This run uses the IHP SG13G2 PDK with a modified .lib file. The gates' delay, capacitance and power values were changed, so the results differ from those of the original IHP SG13G2. The other PDK files (.lef, .gds, wire RC) are unchanged.

**src/rtl/bsr_chain.sv**
```systemverilog
// Boundary-scan register chain with a shift-length guard on updates.
// The capture/shift stage feeds TDO LSB-first. The update stage drives the
// pins when mode=1. An update is rejected, and a sticky flag is raised,
// unless a full WIDTH bits have been shifted since the last capture.
module bsr_chain #(
    parameter int               WIDTH   = 8,
    parameter bit               GUARD   = 1'b1,
    parameter logic [WIDTH-1:0] UPD_RST = {WIDTH{1'b0}}
) (
    input  logic                         clk,
    input  logic                         rst,
    input  logic [WIDTH-1:0]             p_data_in,
    output logic [WIDTH-1:0]             p_data_out,
    input  logic                         s_data_in,
    output logic                         s_data_out,
    input  logic                         mode,
    input  logic                         capture_dr,
    input  logic                         shift_dr,
    input  logic                         update_dr,
    output logic [$clog2(WIDTH+1)-1:0]   shift_cnt,
    output logic                         update_err
);

    localparam int            CW      = $clog2(WIDTH + 1);
    localparam logic [CW-1:0] CNT_MAX = CW'(WIDTH);
    localparam logic [CW-1:0] CNT_ONE = CW'(1);

    logic [WIDTH-1:0] cap_q, cap_d;
    logic [WIDTH-1:0] upd_q, upd_d;
    logic [CW-1:0]    cnt_q, cnt_d;
    logic             err_q, err_d;
    logic             update_ok_s;

    // Shift one position toward TDO. The new bit enters at the MSB.
    // With WIDTH=1 the result is simply the serial input.
    function automatic logic [WIDTH-1:0] shift_in(input logic [WIDTH-1:0] cur,
                                                   input logic            sin);
        logic [WIDTH-1:0] nxt;
        nxt            = cur >> 1;
        nxt[WIDTH-1]   = sin;
        return nxt;
    endfunction

    // Next state of the capture/shift register and its saturating bit counter.
    always_comb begin
        cap_d = cap_q;
        cnt_d = cnt_q;
        if (capture_dr) begin
            cap_d = p_data_in;
            cnt_d = {CW{1'b0}};
        end else if (shift_dr) begin
            cap_d = shift_in(cap_q, s_data_in);
            if (cnt_q != CNT_MAX) begin
                cnt_d = cnt_q + CNT_ONE;
            end else begin
                cnt_d = cnt_q;
            end
        end else begin
            cap_d = cap_q;
            cnt_d = cnt_q;
        end
    end

    // Guarded update decision on pre-edge state. A same-cycle capture clears the flag last.
    always_comb begin
        upd_d       = upd_q;
        err_d       = err_q;
        update_ok_s = (GUARD == 1'b0) || (cnt_q == CNT_MAX);
        if (update_dr) begin
            if (update_ok_s) begin
                upd_d = cap_q;
                err_d = 1'b0;
            end else begin
                upd_d = upd_q;
                err_d = 1'b1;
            end
        end else begin
            upd_d = upd_q;
            err_d = err_q;
        end
        if (capture_dr) begin
            err_d = 1'b0;
        end else begin
            err_d = err_d;
        end
    end

    // State registers. Reset takes priority over every enable.
    always_ff @(posedge clk) begin
        if (rst) begin
            cap_q <= {WIDTH{1'b0}};
            upd_q <= UPD_RST;
            cnt_q <= {CW{1'b0}};
            err_q <= 1'b0;
        end else begin
            cap_q <= cap_d;
            upd_q <= upd_d;
            cnt_q <= cnt_d;
            err_q <= err_d;
        end
    end

    // Output muxing. Mode switches the pin source without a clock delay.
    always_comb begin
        if (mode) begin
            p_data_out = upd_q;
        end else begin
            p_data_out = p_data_in;
        end
        s_data_out = cap_q[0];
        shift_cnt  = cnt_q;
        update_err = err_q;
    end

endmodule

```
**config.mk**
```make
export PLATFORM = ihp-sg13g2
export DESIGN_NAME = bsr_chain
export DESIGN_NICKNAME = d
export VERILOG_FILES = /design/src/rtl/bsr_chain.sv
export SDC_FILE = /design/constraint.sdc
export NUM_CORES = 1
export LEC_CHECK = 0
export BUFFER_PORTS_ARGS = -buffer_cell sg13g2_buf_2
export CAP_MARGIN = 10
export CORE_AREA = 18 18 81 84
export CTS_CLUSTER_DIAMETER = 30
export DETAILED_ROUTE_END_ITERATION = 8
export DIE_AREA = 0 0 99 102
export LIB_FILES = /design/modified/sg13g2_stdcell_typ_1p20V_25C.lib
export PLACE_DENSITY_LB_ADDON = 0.12
export SKIP_LAST_GASP = 1
export SLEW_MARGIN = 20
export SYNTH_ARGS = -nofsm -noshare
export SYNTH_HDL_FRONTEND = slang
export SYNTH_SLANG_ARGS = --single-unit
```
**constraint.sdc**
```tcl
create_clock -name clk -period 2.5 [get_ports clk]
set_clock_uncertainty 0.1 [all_clocks]
set_input_delay 0.5 -clock clk [delete_from_list [all_inputs] [get_ports clk]]
set_output_delay 0.5 -clock clk [all_outputs]
set_load 0.01 [all_outputs]
```
**ihp-sg13g2_excerpts/config.mk**
```make
# Excerpt of ihp-sg13g2/config.mk
# The design's config.mk overrides what is set with ?=.
export DONT_USE_CELLS += \
sg13g2_lgcp_1 \
sg13g2_sighold \
sg13g2_slgcp_1 \
sg13g2_dfrbp_2
export CORE_MARGIN ?= 17.5
export PLACE_DENSITY ?= 0.65
export MIN_ROUTING_LAYER    ?= Metal2
export MAX_ROUTING_LAYER    ?= Metal5
```
**ihp-sg13g2_excerpts/tech.lef**
```lef
# Excerpt of ihp-sg13g2/lef/sg13g2_tech.lef
LAYER Metal2
  TYPE ROUTING ;
  DIRECTION VERTICAL ;
  PITCH 0.48 ;
  WIDTH 0.20 ;
END Metal2
LAYER Metal3
  TYPE ROUTING ;
  DIRECTION HORIZONTAL ;
  PITCH 0.42 ;
  WIDTH 0.20 ;
END Metal3
LAYER Metal4
  TYPE ROUTING ;
  DIRECTION VERTICAL ;
  PITCH 0.48 ;
  WIDTH 0.20 ;
END Metal4
LAYER Metal5
  TYPE ROUTING ;
  DIRECTION HORIZONTAL ;
  PITCH 0.42 ;
  WIDTH 0.20 ;
END Metal5
# Excerpt of ihp-sg13g2/lef/sg13g2_stdcell.lef
SITE CoreSite
  CLASS CORE ;
  SIZE 0.48 BY 3.78 ;
END CoreSite
```
**ihp-sg13g2_excerpts/setRC.tcl**
```tcl
# Excerpt of ihp-sg13g2/setRC.tcl
# kohm/um and pF/um, for estimates until the routed wires are extracted.
set_layer_rc -layer Metal2 -resistance 2.53519E-03 -capacitance 1.69121E-04
set_layer_rc -layer Metal3 -resistance 1.54329E-03 -capacitance 1.82832E-04
set_layer_rc -layer Metal4 -resistance 6.31424E-04 -capacitance 1.66454E-04
set_layer_rc -layer Metal5 -resistance 6.84051E-04 -capacitance 8.57431E-05
set_wire_rc -signal -resistance 2.07259E-03 -capacitance 1.73072E-04
set_wire_rc -clock -resistance 2.48603E-03 -capacitance 1.44812E-04
```
**ihp-sg13g2_excerpts/modified/cells.lib**
```liberty
/* Modified .lib (not the original IHP SG13G2 values) */
/* An excerpt, not the whole library; the values are the modified ones that the flow read. It holds,
   for a selection of cell families, the type with the most total area after synthesis of the first
   run. It also covers part of the worst setup path after layout of the first run. Delay tables are
   given for some arcs of that path, cut to the rows and columns near its slews and loads. Of an
   arc's conditions, only those that set its delay on the path are kept. Further tables are
   examples, with their first few index points only. Everything else is left out. */
/* /design/modified/sg13g2_stdcell_typ_1p20V_25C.lib (modified) */
library (sg13g2_stdcell_typ_1p20V_25C) {
  delay_model : table_lookup;
  capacitive_load_unit (1,pf);
  leakage_power_unit : "1pW";
  time_unit : "1ns";
  voltage_unit : "1V";
  nom_voltage : 1.2;
  power_lut_template (POWER_7x7ds1) {
    variable_1 : input_transition_time;
    variable_2 : total_output_net_capacitance;
  }
  lu_table_template (TIMING_DELAY_7x7ds1) {
    variable_1 : input_net_transition;
    variable_2 : total_output_net_capacitance;
  }
  power_lut_template (passive_POWER_7x1ds1) {
    variable_1 : input_transition_time;
  }
  cell (sg13g2_a21oi_1) {
    area : 9.072;
    cell_leakage_power : 127.069;
    pin (Y) {
      direction : "output";
      function : "!((A1*A2)+B1)";
      timing () {
        related_pin : "A1";
        timing_sense : negative_unate;
        timing_type : combinational;
        cell_rise (TIMING_DELAY_7x7ds1) {
          index_1 ("0.0186, 0.0966");
          index_2 ("0.001, 0.0234, 0.039");
          values ( \
            "0.0600451, 0.22874, 0.343982", \
            "0.0929892, 0.270287, 0.386072" \
          );
        }
      }
    }
    pin (A1) {
      direction : "input";
      capacitance : 0.00334545;
    }
    pin (A2) {
      direction : "input";
      capacitance : 0.00338493;
    }
    pin (B1) {
      direction : "input";
      capacitance : 0.0031949;
    }
  }
  cell (sg13g2_buf_2) {
    area : 9.072;
    pin (X) {
      direction : "output";
      function : "A";
      timing () {
        related_pin : "A";
        timing_sense : positive_unate;
        timing_type : combinational;
        cell_rise (TIMING_DELAY_7x7ds1) {
          index_1 ("0.0186, 0.0966");
          index_2 ("0.078, 0.1296, 0.216");
          values ( \
            "0.212459, 0.302397, 0.452894", \
            "0.26055, 0.350426, 0.500632" \
          );
        }
        cell_fall (TIMING_DELAY_7x7ds1) {
          index_1 ("0.0186, 0.0966");
          index_2 ("0.001, 0.0468, 0.078");
          values ( \
            "0.0763096, 0.15321, 0.197133", \
            "0.121661, 0.200186, 0.244215" \
          );
        }
      }
    }
    pin (A) {
      direction : "input";
      capacitance : 0.00293357;
    }
  }
  cell (sg13g2_buf_8) {
    area : 23.5872;
    cell_leakage_power : 1087.52;
    pin (X) {
      direction : "output";
      function : "A";
    }
    pin (A) {
      direction : "input";
      capacitance : 0.00959367;
    }
  }
  cell (sg13g2_dfrbpq_1) {
    area : 48.9888;
    cell_leakage_power : 561.568;
    pin (Q) {
      direction : "output";
      function : "IQ";
      timing () {
        related_pin : "CLK";
        timing_sense : non_unate;
        timing_type : rising_edge;
        cell_rise (TIMING_DELAY_7x7ds1) {
          index_1 ("0.0186, 0.0966");
          index_2 ("0.001, 0.0234");
          values ( \
            "0.196953, 0.279161", \
            "0.244293, 0.327225" \
          );
        }
      }
    }
    pin (CLK) {
      direction : "input";
      capacitance : 0.00418222;
      internal_power () {
        rise_power (passive_POWER_7x1ds1) {
          index_1 ("0.0186, 0.0966, 0.174");
          values ( \
            "0.0119305, 0.0115133, 0.0115419" \
          );
        }
      }
    }
    pin (D) {
      direction : "input";
      capacitance : 0.00214363;
    }
    pin (RESET_B) {
      direction : "input";
      capacitance : 0.00768086;
    }
    ff (IQ,IQN) {
      clear : "RESET_B'";
      clocked_on : "CLK";
      next_state : "D";
    }
  }
  cell (sg13g2_inv_1) {
    area : 5.4432;
    cell_leakage_power : 47.2524;
    pin (Y) {
      direction : "output";
      function : "!(A)";
      timing () {
        related_pin : "A";
        timing_sense : negative_unate;
        timing_type : combinational;
        cell_rise (TIMING_DELAY_7x7ds1) {
          index_1 ("0.0186, 0.0966, 0.174");
          index_2 ("0.001, 0.0234, 0.039");
          values ( \
            "0.0259115, 0.10697, 0.161453", \
            "0.0501901, 0.160498, 0.217151", \
            "0.0623187, 0.202898, 0.266159" \
          );
        }
      }
    }
    pin (A) {
      direction : "input";
      capacitance : 0.00358431;
    }
  }
  cell (sg13g2_mux2_1) {
    area : 18.144;
    cell_leakage_power : 221.705;
    pin (X) {
      direction : "output";
      function : "(!S*A0)+(S*A1)";
      timing () {
        related_pin : "S";
        timing_sense : negative_unate;
        timing_type : combinational;
        when : "(A0 * !A1)";
        cell_fall (TIMING_DELAY_7x7ds1) {
          index_1 ("0.174, 0.3294, 0.6408");
          index_2 ("0.001, 0.0234, 0.039");
          values ( \
            "0.191333, 0.256561, 0.292595", \
            "0.221544, 0.286865, 0.3228", \
            "0.265733, 0.331078, 0.367107" \
          );
        }
      }
      internal_power () {
        related_pin : "S";
        rise_power (POWER_7x7ds1) {
          index_1 ("0.0186, 0.0966");
          index_2 ("0.001, 0.0234");
          values ( \
            "0.00644451, 0.00671473", \
            "0.00637966, 0.00663618" \
          );
        }
      }
    }
    pin (A0) {
      direction : "input";
      capacitance : 0.00428205;
    }
    pin (A1) {
      direction : "input";
      capacitance : 0.0044423;
    }
    pin (S) {
      direction : "input";
      capacitance : 0.00777748;
    }
  }
  cell (sg13g2_nand2b_2) {
    area : 14.5152;
    cell_leakage_power : 243.278;
    pin (Y) {
      direction : "output";
      function : "!(!A_N*B)";
      timing () {
        related_pin : "A_N";
        timing_sense : positive_unate;
        timing_type : combinational;
        cell_rise (TIMING_DELAY_7x7ds1) {
          index_1 ("0.0186, 0.0966");
          index_2 ("0.001, 0.0468, 0.078");
          values ( \
            "0.0787645, 0.158027, 0.208532", \
            "0.124484, 0.204476, 0.255006" \
          );
        }
      }
    }
    pin (A_N) {
      direction : "input";
      capacitance : 0.00314554;
    }
    pin (B) {
      direction : "input";
      capacitance : 0.00803039;
    }
  }
  cell (sg13g2_nor2b_1) {
    area : 9.072;
    cell_leakage_power : 147.192;
    pin (Y) {
      direction : "output";
      function : "!(A+!B_N)";
      timing () {
        related_pin : "A";
        timing_sense : negative_unate;
        timing_type : combinational;
        cell_rise (TIMING_DELAY_7x7ds1) {
          index_1 ("0.0186, 0.0966");
          index_2 ("0.001, 0.0234");
          values ( \
            "0.0268447, 0.127747", \
            "0.0442731, 0.154554" \
          );
        }
      }
      internal_power () {
        related_pin : "B_N";
        rise_power (POWER_7x7ds1) {
          index_1 ("0.0186, 0.0966, 0.174");
          index_2 ("0.001, 0.0234");
          values ( \
            "0.00392926, 0.00407988", \
            "0.00383953, 0.00403233", \
            "0.0038095, 0.00398659" \
          );
        }
      }
    }
    pin (A) {
      direction : "input";
      capacitance : 0.00350818;
    }
    pin (B_N) {
      direction : "input";
      capacitance : 0.00271912;
    }
  }
  cell (sg13g2_o21ai_1) {
    area : 9.072;
    cell_leakage_power : 98.7792;
    pin (Y) {
      direction : "output";
      function : "!((A1+A2)*B1)";
      timing () {
        related_pin : "A1";
        timing_sense : negative_unate;
        timing_type : combinational;
        cell_rise (TIMING_DELAY_7x7ds1) {
          index_1 ("0.0186, 0.0966, 0.174");
          index_2 ("0.001, 0.0234, 0.039");
          values ( \
            "0.0521364, 0.174429, 0.258168", \
            "0.0743717, 0.199705, 0.283664", \
            "0.0888295, 0.221337, 0.305603" \
          );
        }
      }
    }
    pin (A1) {
      direction : "input";
      capacitance : 0.00340527;
    }
    pin (A2) {
      direction : "input";
      capacitance : 0.00337401;
    }
    pin (B1) {
      direction : "input";
      capacitance : 0.00324173;
    }
  }
  cell (sg13g2_or2_1) {
    area : 9.072;
    cell_leakage_power : 90.767;
    pin (X) {
      direction : "output";
      function : "(A+B)";
      timing () {
        related_pin : "A";
        timing_sense : positive_unate;
        timing_type : combinational;
        cell_rise (TIMING_DELAY_7x7ds1) {
          index_1 ("0.0186, 0.0966");
          index_2 ("0.001, 0.0234");
          values ( \
            "0.0682037, 0.148033", \
            "0.113172, 0.193634" \
          );
        }
      }
    }
    pin (A) {
      direction : "input";
      capacitance : 0.00264156;
    }
    pin (B) {
      direction : "input";
      capacitance : 0.00245792;
    }
  }
  cell (sg13g2_tiehi) {
    area : 7.2576;
    cell_leakage_power : 83.0345;
    pin (L_HI) {
      direction : "output";
      function : "1";
    }
  }
  cell (sg13g2_xor2_1) {
    area : 14.5152;
    cell_leakage_power : 240.262;
    pin (X) {
      direction : "output";
      function : "(A^B)";
      timing () {
        related_pin : "A";
        timing_sense : non_unate;
        timing_type : combinational;
        cell_rise (TIMING_DELAY_7x7ds1) {
          index_1 ("0.0186, 0.0966");
          index_2 ("0.001, 0.0234");
          values ( \
            "0.0446319, 0.144907", \
            "0.0663781, 0.170063" \
          );
        }
      }
    }
    pin (A) {
      direction : "input";
      capacitance : 0.00746885;
    }
    pin (B) {
      direction : "input";
      capacitance : 0.00667629;
    }
  }
}
```
# results with the modified .lib
[Yosys cells after proc, flatten, opt, wreduce, memory -nomap -nowiden]
Cells that the tools add are included.
Operators by class
  equal/unequal tests: 2
  mux-type cells: 4
  add/subtract/negate cells: 1
  reductions and logical operators: 4
Operators with widths (number)
  8-bit 2-to-1 mux: 3
  4-bit by 1-bit adder with 4-bit output, second input constant: 1
  4-bit == test, second input constant: 1
  4-bit inequality test, second input constant: 1
  2-bit AND reduction: 2
  2-bit nonzero test: 1
  2-bit OR reduction: 1
  1-bit 2-to-1 mux: 1
Word-level totals
  bits of input ports: 15
  output and inout port bits: 14
  word-level logic and storage cells: 15
  bits in registers: 21

[Depth between registers and ports, before layout]
Gate-level depths: netlist of the first run.
  depth after elaboration: 2
  depth in mapped cells: 4
  gate-level depth less buffers: 3

[Worst setup path before layout of the first run]
Ideal clock, no wire load.
  path kind: input-to-output
  from: input port mode
  to: output port p_data_out[0]
  data arrival time: 0.891 ns
  buffers on the path: 1
  cell stages on the path: 2
  slack: 1.009 ns
  cells stage by stage: buf_2 -> mux2_1
On the way
  cells in the longest elaborated chain, start to end: 1
Ends and longest elaborated chain
  start: declaration: RTL line 16  | input logic mode,
  8-bit 2-to-1 mux: RTL line 105  | if (mode) begin
  end: declaration: RTL line 13  | output logic [WIDTH-1:0] p_data_out,
No other way between the ends.

[Final worst setup path of the first run]
  from: input port mode
  to: output port p_data_out[6]
Same word-level chain as after synthesis.

[Use of the excerpt's cells after synthesis of the first run]
Instances and area
  dfrbpq_1: number 21, total area 1028.8 um^2
  mux2_1: number 24, total area 435.5 um^2
  nor2b_1: number 25, total area 226.8 um^2
  buf_8: number 2, total area 47.2 um^2
  xor2_1: number 3, total area 43.5 um^2
  buf_2: number 4, total area 36.3 um^2
  nand2b_2: number 1, total area 14.5 um^2
  a21oi_1: number 1, total area 9.1 um^2
  o21ai_1: number 1, total area 9.1 um^2
  or2_1: number 1, total area 9.1 um^2
  tiehi: number 1, total area 7.3 um^2
  inv_1: number 1, total area 5.4 um^2
  other types (8): number 27, total area 234.1 um^2
  total: number 112, total area 2106.5 um^2

[Worst setup path after layout of the first run, arc by arc]
With extracted wires. A load is pins plus wire; the timer also models wire resistance, so a delay can differ from the table's value at that load.
Start of the path
  path kind: input-to-output
  input arrival: 0.5000 ns
Arc by arc
  buf_2: pins A->X, edge in and out rise->rise, input wire delay 0.0000 ns, input slew 0.0001 ns, load capacitance 0.0817 pF, cell delay 0.2067 ns
  mux2_1: pins S->X, edge in and out rise->fall, input wire delay 0.0013 ns, input slew 0.2148 ns, load capacitance 0.0036 pF, cell delay 0.2068 ns
  buf_2: pins A->X, edge in and out fall->fall, input wire delay 0.0000 ns, input slew 0.0366 ns, load capacitance 0.0149 pF, cell delay 0.1100 ns
At the end point
  data arrival time: 1.0252 ns
  data required time: 1.9000 ns
  slack: 0.8748 ns

# results with the modified .lib
==> results.py, run 1 <==
metrics = {
    "worst_setup_path": {
        "crit_path_end_kind": "primary output",
        "setup.worst_path.start": "mode",
        "reg2reg_slack_ns": 1.06,
        "timing.critical_path.required_ns": 1.90,
        "path_class": "primary input to primary output",
        "worstPathCellList": "buf_2 > mux2_1 > buf_2",
        "critical_path.most_common_cell": "buf_2",
        "crit_path_dat_ns": 1.03,
        "timing.critical_path.slowest_stage_cell": "buf_2",
        "worstRegToRegCells": 4,
        "critPathLaunchType": "primary input",
        "worstReg2RegEnd": "upd_q[3]",
        "crit_path_end": "p_data_out[6]",
        "cp_slowest_stage_delay_ns": 0.21,
        "critical_path_peak_fanout": 8,
        "reg_to_reg_critical_path_startpoint": "shift_cnt[2]",
    },
    "detailed_routing": {
        "detail_route.first_pass.iterations": 4,
        "finalWirelength_um": 3440,
        "remaining_drc_errors": 0,
        "avgViaCountPerCell": 4.89,
        "wl_cell_um": 20.5,
        "dr.first_iter.drc_count": 44,
        "antenna_left": 0,
        "route.vias.total": 822,
    },
    "clock_network": {
        "worst_skew_pair.late_latency_ns": 0.27,
        "cts-root-to-sink-buffers": 2,
        "post_cts_hold_buffer_count": 0,
        "postCtsResizedCells": 0,
        "cts_num_sinks": 21,
        "cts_tree": "done",
        "worst_setup_hold_path_clk_slew_ns": 0.10,
        "cts_root_buffer": "buf_2",
        "cts-buffers-inserted": 5,
        "cts_max_level": 2,
        "post-cts-setup-buffer-count": 0,
    },
    "logic_synthesis": {
        "synth.lib_cells_used.distinct": 20,
        "proportion_of_synthesized_chip_area_in_sequential_cells_pct": 48.8,
        "post_synth_main_area_contributors": "dfrbpq_1 (49%), mux2_1 (21%), nor2b_1 (11%)",
        "synth_instances": 112,
        "synthesis.area_per_instance_um2": 18.8,
        "post-synth-top-count-cell": "nor2b_1",
        "yosys-top-cells-count": "nor2b_1 (25), mux2_1 (24), dfrbpq_1 (21)",
        "yosys_most_used_dff": "dfrbpq_1",
        "synth.largest_area_cell": "dfrbpq_1",
        "netlist_area_um2": 2110,
        "yosysWarningCount": 1,
        "yosys.area.top_type_share_pct": 48.8,
        "postSynthRegisterBits": 21,
    },
    "cells_and_area": {
        "finish.net_count": 182,
        "flow.area_growth_from_synthesis_pct": 21.3,
        "sequential_cell_area_um2": 1030,
        "num_antenna_cells": 0,
        "final_layout_size_suffix_gt1_share_pct": 22.6,
        "multi_input_comb_area_um2": 974,
        "fillCellCount": 224,
    },
    "floorplanning": {
        "fp.dieW_um": 99,
        "starting_density_of_the_core_pct": 52.5,
        "height_of_the_chip_um": 102,
        "well_tap_count": 0,
        "coreArea_um2": 4010,
        "core.rowCount": 17,
        "boundaryPins": 29,
        "die_area_um2": 10100,
    },
    "sta": {
        "clock.fmax_mhz": 615,
        "slew_viol_final": 0,
        "grt_setup_unrepaired": "no",
        "finalWorstSetupSlack_ns": 0.875,
        "max_fanout_violation_count": 0,
        "hold_viol_final": 0,
        "transition_time_of_the_tightest_slew_check_pin_ns": 0.422,
        "final.min_clock_period_ns": 1.63,
        "final_min_period_over_clock_period_pct": 65.0,
        "maxSlewHeadroom_pct": 83.2,
        "finalSetupViolations": 0,
        "final.setup.tns_ns": 0,
    },
    "min_path": {
        "hold_path.class": "flip-flop to flip-flop",
    },
    "power_and_ir_drop": {
        "power.leakage_nw": 137,
        "powerDensity_nw_per_um2": 296,
        "worst_ir_drop_vdd_mv": 1.46,
        "power_uw": 755,
    },
    "grt": {
        "grt_first_pass_wirelength_um": 5620,
        "overall_fraction_of_global_route_tracks_in_use_pct": 5.15,
        "first_global_vias": 863,
        "grt_antenna_before_repair": 0,
        "globalRouteOverflowTotal": 0,
        "grt_start_max_net_pins": 9,
    },
    "place": {
        "dp_hpwl_um": 2820,
        "routabilityCongestion": 0.509,
        "dpl_worst_slack_ns": 0.838,
        "buffer_ports.inserted": 28,
    },
    "status": {
        "status": "complete, no violations",
    },
    "flow_run": {
        "max_cap_violations": 0,
    },
}
## stage by stage
stage | util [%] | area, um^2 | std cells | hold WS [ns]
2_1_floorplan | - | 2250 | 132 | 0.247
3_3_place_gp | 61.5 | 2470 | 160 | 0.233
3_5_place_dp | 61.5 | 2470 | 160 | 0.232
4_1_cts | 63.7 | 2550 | 168 | 0.267
5_1_grt | 63.7 | 2550 | 168 | 0.262
6_report | 63.7 | 2550 | 168 | 0.264
## worst max-delay path: cells and delay by family
| kind | cells | cell delay, ns |
|---|---|---|
| buffers and inverters | 2 | 0.32 |
| muxes | 1 | 0.21 |
## cells by family (layout without fill, tap and decap cells)
logic type	count (synthesis)	in the layout	share of synthesized area [%]
AOI/OAI and AO/OA	2	2	0.861
buffers and inverters	8	44	4.57
other	1	21	0.345
xor gates and xnor gates	3	3	2.07
muxes	24	24	20.7
DFF	21	21	48.8
and+or+nand+nor	53	53	22.7
## power by group
| part | switching (mW) | internal, mW |
|---|---|---|
| Combinational | 0.0338 | 0.0308 |
| Sequential | 0.00671 | 0.495 |
| Clock | 0.0947 | 0.0945 |
## flip-flops by register name, indices dropped and copies added (netlist names)
name / count
cap_q: 8
shift_cnt: 4
update_err: 1
upd_q: 8
## worst min path at each step
stage                             to  slack (ns)  cells after the start          from
final                     update_err        0.26                      2    update_err
after global routing        cap_q[6]        0.26                      3  p_data_in[6]
after CTS                 update_err        0.27                      2    update_err
after detailed placement  update_err        0.23                      2    update_err
after global placement    update_err        0.23                      2    update_err
after floorplan           update_err        0.25                      2    update_err
## layout by cell type (no fill, tap or decap), types with 3 or more instances in the layout
cell | synthesis | final
buf_4 | 0 | 3
buf_1 | 1 | 7
nor2_1 | 12 | 12
nor3_1 | 9 | 9
mux2_1 | 24 | 24
tiehi | 1 | 21
buf_2 | 4 | 33
xor2_1 | 3 | 3
dfrbpq_1 | 21 | 21
nor2b_1 | 25 | 25
## area by class of cell
cell class	instances	area share, %
tie	21	5.97
sequential	21	40.3
clock buffer	8	3.48
inverter	1	0.213
timing repair buffer	35	11.9
multi-input combinational	82	38.1
## layer usage
layer	track usage, %	routed length [um]
Metal5	0	0
Metal4	0	13
Metal3	7.66	1350
Metal2	13.5	2080
Note: power is estimated with default switching activity, not from simulation.
==> run 2, diff against run 1 <==
--- a/config.mk
+++ b/config.mk
@@ -5,12 +5,12 @@
 export SDC_FILE = /design/constraint.sdc
 export NUM_CORES = 1
 export LEC_CHECK = 0
+export ABC_AREA = 1
 export BUFFER_PORTS_ARGS = -buffer_cell sg13g2_buf_2
 export CAP_MARGIN = 10
-export CORE_AREA = 18 18 81 84
+export CORE_UTILIZATION = 47
 export CTS_CLUSTER_DIAMETER = 30
 export DETAILED_ROUTE_END_ITERATION = 8
-export DIE_AREA = 0 0 99 102
 export LIB_FILES = /design/modified/sg13g2_stdcell_typ_1p20V_25C.lib
 export PLACE_DENSITY_LB_ADDON = 0.12
 export SKIP_LAST_GASP = 1
==> constraint.sdc (replaced) <==
create_clock -name clk -period 1.4 [get_ports clk]
set_clock_uncertainty 0.1 [all_clocks]
set_input_delay 0.28 -clock clk [delete_from_list [all_inputs] [get_ports clk]]
set_output_delay 0.28 -clock clk [all_outputs]
set_load 0.01 [all_outputs]
# results with the modified .lib
==> run 2 against run 1 <==
  * Sequential power grew 79%
  * Utilization shrank 0.26 points
  * Non-clock buffer count is the same
  * Global-route usage grew 0.60 points
  * Total power grew 78%
  * Combinational power grew 56%
  * Via count grew 13%
  * Design area shrank 4.8%
  * First-iteration DRC count grew 61%
  * Sequential share of layout area grew 2.0 points
  * Routed wire length grew 7.7%
  * Worst hold slack lost 0.17 ns
  * Critical endpoint is now upd_q[6]
  * Largest cell class unchanged
  * Largest power group unchanged
==> results.py, run 2 <==
metrics = {
    "status": {
        "status": "complete, no violations",
    },
    "sta": {
        "final.setup.tns_ns": 0,
        "max_fanout_violation_count": 0,
        "final.min_clock_period_ns": 1.24,
        "maxSlewHeadroom_pct": 90.8,
        "final_min_period_over_clock_period_pct": 88.2,
        "clock.fmax_mhz": 810,
        "grt_setup_unrepaired": "no",
        "hold_viol_final": 0,
        "finalSetupViolations": 0,
        "slew_viol_final": 0,
        "transition_time_of_the_tightest_slew_check_pin_ns": 0.231,
    },
    "cells_and_area": {
        "fillCellCount": 197,
        "flow.area_growth_from_synthesis_pct": 25.9,
        "post_layout_nonfiller_instances": 177,
        "num_antenna_cells": 0,
        "sequential_cell_area_um2": 1030,
        "final_cell_mix": "buf_2 (34), nor2_1 (30), nor3_1 (28)",
        "finish.net_count": 191,
        "multi_input_comb_area_um2": 811,
        "final_common_cell": "buf_2",
        "final_layout_size_suffix_gt1_share_pct": 24.9,
    },
    "logic_synthesis": {
        "yosysWarningCount": 1,
        "synth.lib_cells_used.distinct": 18,
        "post_synth_main_area_contributors": "dfrbpq_1 (53%), nor3_1 (13%), nor2_1 (11%)",
        "yosys-top-cells-count": "nor2_1 (30), nor3_1 (28), dfrbpq_1 (21)",
        "netlist_area_um2": 1930,
        "synth.largest_area_cell": "dfrbpq_1",
        "yosys_most_used_dff": "dfrbpq_1",
        "post-synth-top-count-cell": "nor2_1",
        "synthesis.area_per_instance_um2": 16.4,
        "synth_instances": 118,
        "postSynthRegisterBits": 21,
        "yosys.area.top_type_share_pct": 53.3,
        "proportion_of_synthesized_chip_area_in_sequential_cells_pct": 53.3,
    },
    "detailed_routing": {
        "metal4_wirelength_um": 57,
        "finalWirelength_um": 3710,
        "avgViaCountPerCell": 5.25,
        "dr.first_iter.drc_count": 71,
        "wl_cell_um": 20.9,
        "wl_metal2_um": 2060,
        "antenna_left": 0,
        "remaining_drc_errors": 0,
        "detail_route.first_pass.iterations": 4,
        "route.vias.total": 929,
        "metal3RoutedLength_um": 1590,
    },
    "place": {
        "placed_cells": 169,
        "buffer_ports.inserted": 28,
        "dp_hpwl_um": 2920,
        "routabilityCongestion": 0.469,
    },
    "floorplanning": {
        "die_area_um2": 9820,
        "core.rowCount": 16,
        "fp.dieW_um": 99.1,
        "well_tap_count": 0,
        "coreArea_um2": 3830,
        "height_of_the_chip_um": 99.1,
        "starting_density_of_the_core_pct": 50.4,
        "boundaryPins": 29,
    },
    "clock_network": {
        "worst_setup_hold_path_clk_slew_ns": 0.11,
        "post-cts-setup-buffer-count": 0,
        "post_cts_hold_buffer_count": 0,
        "cts_max_level": 2,
        "cts_num_sinks": 21,
        "worst_skew_pair.late_latency_ns": 0.28,
        "cts-root-to-sink-buffers": 2,
        "cts_tree": "done",
        "postCtsResizedCells": 0,
        "cts_root_buffer": "buf_2",
        "cts-buffers-inserted": 5,
    },
    "worst_setup_path": {
        "path_class": "flip-flop to flip-flop",
        "crit_path_end_kind": "flip-flop",
        "cp_slowest_stage_delay_ns": 0.31,
        "worstPathCellList": "nor2b_2 > nand2_2 > nor2_2 > buf_1 > nor2_1 > nor3_1",
        "crit_path_dat_ns": 1.25,
        "critPathLaunchType": "flip-flop",
        "timing.critical_path.required_ns": 1.42,
        "timing.critical_path.slowest_stage_cell": "dfrbpq_1",
        "critical_path_peak_fanout": 6,
    },
    "flow_run": {
        "max_cap_violations": 0,
    },
    "grt": {
        "grt_antenna_before_repair": 0,
        "grt_start_max_net_pins": 9,
        "first_global_vias": 956,
        "globalRouteOverflowTotal": 0,
        "overall_fraction_of_global_route_tracks_in_use_pct": 5.75,
        "grt_first_pass_wirelength_um": 6010,
    },
    "min_path": {
        "hold_path.class": "primary input to flip-flop",
    },
    "power_and_ir_drop": {
        "power.leakage_nw": 137,
        "worst_ir_drop_vdd_mv": 3.95,
        "powerDensity_nw_per_um2": 552,
    },
}
-- run 2: cell types whose count changed in the layout (fill, tap and decap cells not counted), moves of 2 or more --
cell	before	now
nor3_1	9	28
nor2_1	12	30
inv_2	0	3
xor2_1	3	0
nor2b_1	25	2
nor4_1	0	8
nor2_2	0	2
inv_1	1	4
mux2_1	24	8
-- run 2: where the power goes --
part           switching [mW]  internal (mW)
clock network           0.177          0.169
logic                  0.0605         0.0404
registers              0.0111          0.885
-- run 2: worst paths after layout --
| check | endpoint | depth (start not counted) | from | slack [ns] |
|---|---|---|---|---|
| max reg2reg | upd_q[6] | 6 | shift_cnt[3] | 0.16 |
| min reg2reg | upd_q[4] | 2 | upd_q[4] | 0.27 |
| min | cap_q[3] | 3 | p_data_in[3] | 0.09 |
| max | upd_q[6] | 6 | shift_cnt[3] | 0.16 |
-- run 2: cell type report --
class                           instances  area share, %
Sequential cell                        21           42.3
Multi-Input combinational cell         85           33.4
Timing Repair Buffer                   35           12.6
Tie cell                               21           6.27
Clock buffer                            8           3.66
Inverter                                7           1.79
-- run 2: worst max-delay path: cells and delay by family, from the launching register on --
family,cells,cell delay [ns]
flops,1,0.31
simple gates,5,0.48
buf+inv,1,0.18
-- run 2: routing by layer --
metal	vias up	part of all wire [%]	global-route usage, %
Metal2	405	56	14.6
Metal3	11	43	9.05
Metal1	513	-	-
Metal4	0	1.5	0
Metal5	-	0	0
-- run 2: stage by stage --
step | instance area (um^2) | worst slack, ns | util (%) | power [mW] | hold slack (ns)
6_report | 2430 | 0.165 | 63.4 | 1.34 | 0.0929
5_1_grt | 2430 | 0.0625 | 63.4 | 1.39 | 0.0501
4_1_cts | 2430 | 0.152 | 63.4 | 1.35 | 0.0821
3_5_place_dp | 2340 | 0.207 | 61.1 | 1.02 | 0.242
3_3_place_gp | 2340 | 0.215 | 61.1 | 1.02 | 0.236
2_1_floorplan | 2080 | 0.349 | - | 0.977 | 0.226
-- run 2: cells by family after synthesis --
group / after synthesis / share of synthesized area [%]
compound gates: 4 / 1.88
simple gates: 73 / 32.6
buf+inv: 11 / 4.32
mux: 8 / 7.52
flops: 21 / 53.3
other cells: 1 / 0.376
